==> config.mk <==
export PLATFORM = asap7
export DESIGN_NAME = nl_vc_buffers_param
export DESIGN_NICKNAME = d
export VERILOG_FILES = /design/src/rtl/nl_vc_buffers_param.sv
export SDC_FILE = /design/constraint.sdc
export NUM_CORES = 1
export LEC_CHECK = 0
export BUFFER_PORTS_ARGS = -buffer_cell BUFx2_ASAP7_75t_R
export CORE_ASPECT_RATIO = 0.7
export CORE_MARGIN = 1
export CORE_UTILIZATION = 40
export CORNER = BC
export CTS_BUF_LIST = BUFx16f_ASAP7_75t_R
export CTS_CLUSTER_DIAMETER = 40
export DETAILED_ROUTE_END_ITERATION = 8
export SYNTH_ARGS = -nofsm -noshare
export SYNTH_HDL_FRONTEND = slang
export SYNTH_SLANG_ARGS = --single-unit
==> constraint.sdc <==
# times in ps, capacitances in fF
create_clock -name clk -period 282 [get_ports clk]
set_clock_uncertainty 20 [all_clocks]
set_input_delay 56.4 -clock clk [delete_from_list [all_inputs] [get_ports clk]]
set_output_delay 56.4 -clock clk [all_outputs]
set_load 5 [all_outputs]
==> src/rtl/nl_vc_buffers_param.sv <==
// Input-port VC buffer: N_VC circular FIFOs, binary-addressed push, per-VC pop, one-hot read select.
// Flags come straight from registered counts; credits and sticky errors are registered one edge later.
module nl_vc_buffers_param #(
  parameter  int N_VC   = 4,
  parameter  int DEPTH  = 4,
  parameter  int DATA_W = 64,
  parameter  int NF_TH  = 1,
  localparam int VW     = $clog2(N_VC),
  localparam int CW     = $clog2(DEPTH + 1)
) (
  input  logic                 clk,
  input  logic                 rst_n,
  input  logic                 push,
  input  logic [VW-1:0]        vc_id,
  input  logic [DATA_W-1:0]    data_in,
  input  logic [N_VC-1:0]      pop,
  input  logic [N_VC-1:0]      select,
  output logic [DATA_W-1:0]    data_out,
  output logic [N_VC-1:0]      empty,
  output logic [N_VC-1:0]      nearly_empty,
  output logic [N_VC-1:0]      full,
  output logic [N_VC-1:0]      nearly_full,
  output logic [N_VC*CW-1:0]   occupancy,
  output logic [N_VC-1:0]      credit_out,
  output logic                 overflow_err,
  output logic                 underflow_err,
  input  logic                 err_clr
);

  localparam int PW = $clog2(DEPTH);

  logic [DATA_W-1:0] mem    [N_VC][DEPTH];
  logic [PW-1:0]     wr_ptr [N_VC];
  logic [PW-1:0]     rd_ptr [N_VC];
  logic [CW-1:0]     count  [N_VC];
  logic [N_VC-1:0]   push_ok;
  logic [N_VC-1:0]   pop_ok;
  logic              ovf_now;
  logic              udf_now;
  logic              found;

  function automatic logic [PW-1:0] ptr_inc(input logic [PW-1:0] p);
    return (p == PW'(DEPTH - 1)) ? '0 : p + PW'(1);
  endfunction

  // A full VC still accepts a push when the same VC pops, since a slot frees at the same edge.
  always_comb begin
    pop_ok  = '0;
    push_ok = '0;
    for (int v = 0; v < N_VC; v++) begin
      pop_ok[v]  = pop[v] && (count[v] != '0);
      push_ok[v] = push && (vc_id == VW'(v)) && ((count[v] < CW'(DEPTH)) || pop_ok[v]);
    end
    ovf_now = push && (push_ok == '0);
    udf_now = |(pop & ~pop_ok);
  end

  always_ff @(posedge clk) begin
    if (!rst_n) begin
      for (int v = 0; v < N_VC; v++) begin
        wr_ptr[v] <= '0;
        rd_ptr[v] <= '0;
        count[v]  <= '0;
      end
      credit_out    <= '0;
      overflow_err  <= 1'b0;
      underflow_err <= 1'b0;
    end else begin
      for (int v = 0; v < N_VC; v++) begin
        if (push_ok[v]) wr_ptr[v] <= ptr_inc(wr_ptr[v]);
        if (pop_ok[v])  rd_ptr[v] <= ptr_inc(rd_ptr[v]);
        if (push_ok[v] && !pop_ok[v])      count[v] <= count[v] + CW'(1);
        else if (pop_ok[v] && !push_ok[v]) count[v] <= count[v] - CW'(1);
      end
      credit_out    <= pop_ok;
      overflow_err  <= ovf_now || (overflow_err && !err_clr);
      underflow_err <= udf_now || (underflow_err && !err_clr);
    end
  end

  // Storage is deliberately left unreset; counts alone decide what is valid.
  always_ff @(posedge clk) begin
    if (rst_n) begin
      for (int v = 0; v < N_VC; v++)
        if (push_ok[v]) mem[v][wr_ptr[v]] <= data_in;
    end
  end

  always_comb begin
    data_out = '0;
    found    = 1'b0;
    for (int v = 0; v < N_VC; v++) begin
      if (select[v] && !found) begin
        found = 1'b1;
        if (count[v] != '0) data_out = mem[v][rd_ptr[v]];
      end
    end
  end

  for (genvar g = 0; g < N_VC; g++) begin : g_flags
    assign empty[g]                = (count[g] == '0);
    assign nearly_empty[g]         = (count[g] == CW'(1));
    assign full[g]                 = (count[g] == CW'(DEPTH));
    assign nearly_full[g]          = (count[g] >= CW'(DEPTH - NF_TH));
    assign occupancy[g*CW +: CW]   = count[g];
  end

`ifndef SYNTHESIS
  always_ff @(posedge clk) begin
    if (rst_n) begin
      for (int v = 0; v < N_VC; v++)
        assert (count[v] <= CW'(DEPTH)) else $error("count overrun on vc %0d", v);
      assert ($onehot0(select)) else $error("select not one-hot");
      assert (!$isunknown({push, pop, select, vc_id})) else $error("X on control inputs");
    end
  end
`endif

endmodule

==> metrics.md <==
| Metric | Value |
|---|---|
| Final Max Slew Viols | `0` |
| Finished Core Util | `0.4370` |
| GRT Total Usage | `0.09792` |
| DRC Markers | `0` |
| Die span in x | `around 53 um` |
| Int Pwr | `11.32 mW` |
| Most common cell in the synthesized netlist | `DFFHQNx1` |
| Synthesized instance count | `5694` |
| Slew headroom | `0.5551` |
| CTS buffer count | `52` |
| M3 WL | `between 7 and 8 mm` |
| WS Path Type | `register to primary output` |
| Pwr dens | `20440 nW/um^2` |
| CTS Sinks | `approximately 1100` |
| Max Freq | `between 2000 and 3000 MHz` |
| Final hold vios | `0` |
| Vias per inst | `around 7.6` |
| Worst hold slack | `~9.9 ps` |
| Max clock buf depth | `3` |
| Synth Register Bits | `between 1000 and 1500` |
| Footprint of the multi-input gates | `roughly 340 sq um` |
| Finish-stage setup viols | `64` |
| TritonCTS clock tree | `built` |
| Ys Warns | `1` |
| Boundary Pins | `176` |
| Hpwl dp | `between 10 and 15 mm` |
| Worst endpoint required time | `206 ps` |
| Wl on M2 | `around 7.5 mm` |
| PortBufs | `~180` |
| CP top delay family | `buffers and inverters` |
| Startpoint types | `register` |
| Switching share of power | `0.2948` |
| Core Rows | `approximately 130` |
| Beginning of the critical path | `rd_ptr[0][0]` |
| Post-Syn Area | `roughly 720 sq um` |
| Crit path DAT | `between 200 and 300 ps` |
| Crit end category | `primary output` |
| MaxCap Viol Count | `0` |
| DR WL/cell | `between 2 and 3 um` |
| Min Tclk post-route | `between 300 and 400 ps` |
| Gate power share | `0.284` |
| WL final | `around 17 mm` |
| Core ar. | `about 1800 sq um` |
| Largest net degree at the start of global routing | `46` |
| Sequential group share of total power | `0.476` |
| DRT iter0 DRCs | `~1000` |
| Overall power | `16.06 mW` |
| H-tree levels | `2` |
| Crit path to | `data_out[23]` |
| R2R Path Start | `count[1][2]` |
| Syn_nets | `just under 6000` |
| CP max-delay cell | `DFFHQNx3` |
| First-pass GRT wire length | `24.55 mm` |
| P_sw | `4.733 mW` |
| Chip height | `37.59 um` |
| Status | `finished with violations` |
| Die footprint | `1987 sq um` |
| Main synth FF type | `DFFHQNx1` |
| Post-synth ARST share | `0` |
| Yosys top cell by area | `DFFHQNx1` |
| Post-DP Area | `~740 sq um` |
| Area grow syn2layout | `8.501%` |
| Synth unique cells | `34` |
| Sequential share of the synthesized area | `0.4262` |
| Routed length on M4 | `1.298 mm` |
| Number of global-route vias before repair | `approximately 42000` |
| Clock power frac | `0.240` |
| Nets | `6103` |
| Post-Layout Inst Area | `between 700 and 800 sq um` |
| Crit-path cells | `BUFx6f > BUFx12f > NAND2x1 > OA211x2 > OA21x2 > OR4x1 > BUFx2` |
| Yosys top cell area share | `0.4262` |
| Layout fillers | `roughly 8800` |
| WP depth | `7` |
| Fin crit share | `1.307` |
| Root Buffer | `BUFx16f` |
| GPL Wtd Cong | `approximately 0.56` |
| Share of layout cells above drive strength 1 | `0.3353` |
| Worst path max stage delay | `55 ps` |
| Leakage power | `approximately 560 nW` |
| 1st-pass router iterations | `4` |
| Peak VDD IR | `0.008417 V` |
| Initial Util | `0.4028` |
| PnR worst setup slack | `-86.71 ps` |
| CTS clk-pin slew, worst paths | `around 16 ps` |
| Slew @ Worst Pin | `between 100 and 150 ps` |
| Failing checks | `setup timing` |
| Buf+Inv Stages, Crit Path | `3` |
| Mapped Avg Cell Area | `roughly 0.13 sq um` |
| CP Max Fanout | `19` |
| R2r endpoint | `mem[1][29]` |
| Worst r2r path cells | `8` |
| Clk Latency, worst-skew pair | `about 74 ps` |
| Via Count | `about 50000` |
| Synth area leaders | `DFFHQNx1 43%, NOR2x1 10%, AO21x1 8.6%` |
| Register area | `around 310 sq um` |
| List of most frequent post-synthesis cells | `1058 x DFFHQNx1, 855 x NOR2x1, 710 x AO21x1` |
| Antenna cells | `0` |
| R2R Setup Slk | `about 10 ps` |
| Total congestion overflow | `0` |
| Hold Path Class | `primary input to register` |
| Routed Antenna Nets | `0` |
| RSZ-0062 raised after global routing | `true` |
==> layer usage <==
metal,global-route usage,vias to the layer above,share of wire
M5,0.01404,0,0.020
M3,0.1916,2226,0.46
M2,0.2562,27360,0.44
M4,0.01505,260,0.077
M6,0,0,0
M1,-,19330,-
M7,0,-,0
==> sequential cells by signal, summed over array words and instances (netlist names) <==
| register | flops |
|---|---|
| count | 12 |
| credit_out | 4 |
| mem | 1024 |
| overflow_err | 1 |
| rd_ptr | 8 |
| underflow_err | 1 |
| wr_ptr | 8 |
==> cells by family after synthesis <==
kind of cell | count (synthesis) | share of synthesized area
compound gates | 1828 | 0.2544
simple gates | 1738 | 0.2129
buf+inv | 1061 | 0.1045
flops | 1058 | 0.4262
xor+xnor | 9 | 0.001994
==> power groups by stage <==
stage	logic [mW]	clock network [mW]	registers [mW]
after global placement	4.31	0	7.84
after floorplan	3.61	0	7.77
after detailed placement	4.32	0	7.84
final	4.56	3.86	7.64
after global routing	4.77	4.04	7.68
after CTS	4.48	3.89	7.65
==> worst min path at each step <==
stage	startpoint	end	slack [ps]	cells after the start
floorplan	mem[0][10]	mem[0][10]	24	2
global placement	mem[1][6]	mem[1][6]	25	2
detailed placement	mem[0][187]	mem[0][187]	25	2
CTS	data_in[42]	mem[0][170]	0.05	3
global route	data_in[28]	mem[3][28]	4	4
finish	data_in[28]	mem[3][28]	10	4
==> placed cells by master (no fill, tap or decap), types with 9 or more instances in the layout <==
cell type / count
BUFx4f: 11
AO21x2: 168
AND4x2: 15
BUFx12f: 33
OR4x1: 64
BUFx3: 237
XNOR2x2: 9
OA21x2: 430
AND2x2: 14
OA211x2: 499
INVx1: 560
AO21x1: 710
AO221x1: 9
NOR2x1: 855
BUFx16f: 54
NAND2x1: 701
BUFx2: 330
BUFx6f: 170
OR3x1: 26
INVx2: 25
AND3x1: 31
DFFHQNx1: 1050
==> what timing repair did <==
| item | in CTS | in global routing |
|---|---|---|
| resized for setup | 65 | 60 |
| hold buffers | 192 | 0 |
| cloned | 1 | 10 |
| pin swaps | 7 | 23 |
| endpoints found under the setup margin | 66 | 64 |
| endpoints found under the hold margin | 1049 | 0 |
| setup buffers | 1 | 21 |
==> per-stage QoR <==
stage | TNS [ps] | cells | worst slack, ps
detailed placement | -476.7 | 6142 | -13.99
finish | -5123 | 6462 | -86.71
CTS | -5702 | 6432 | -93.43
global route | -5810 | 6462 | -96.94
floorplan | 0 | 5694 | 1.484
global placement | -461.3 | 6142 | -14.73
==> tightest hold or removal path: stages <==
cell and delay (ps):
BUFx2 11, BUFx2 13, BUFx2 15, AO21x1 15
==> area by class of cell <==
type / instances / area share
tap: 395 / 0.01466
sequential: 1058 / 0.3930
clock inverter: 42 / 0.003749
inverter: 554 / 0.03105
clock buffer: 54 / 0.02205
multi-input combinational: 3575 / 0.4330
timing repair buffer: 784 / 0.1025
Note: power is estimated with default switching activity, not from simulation.
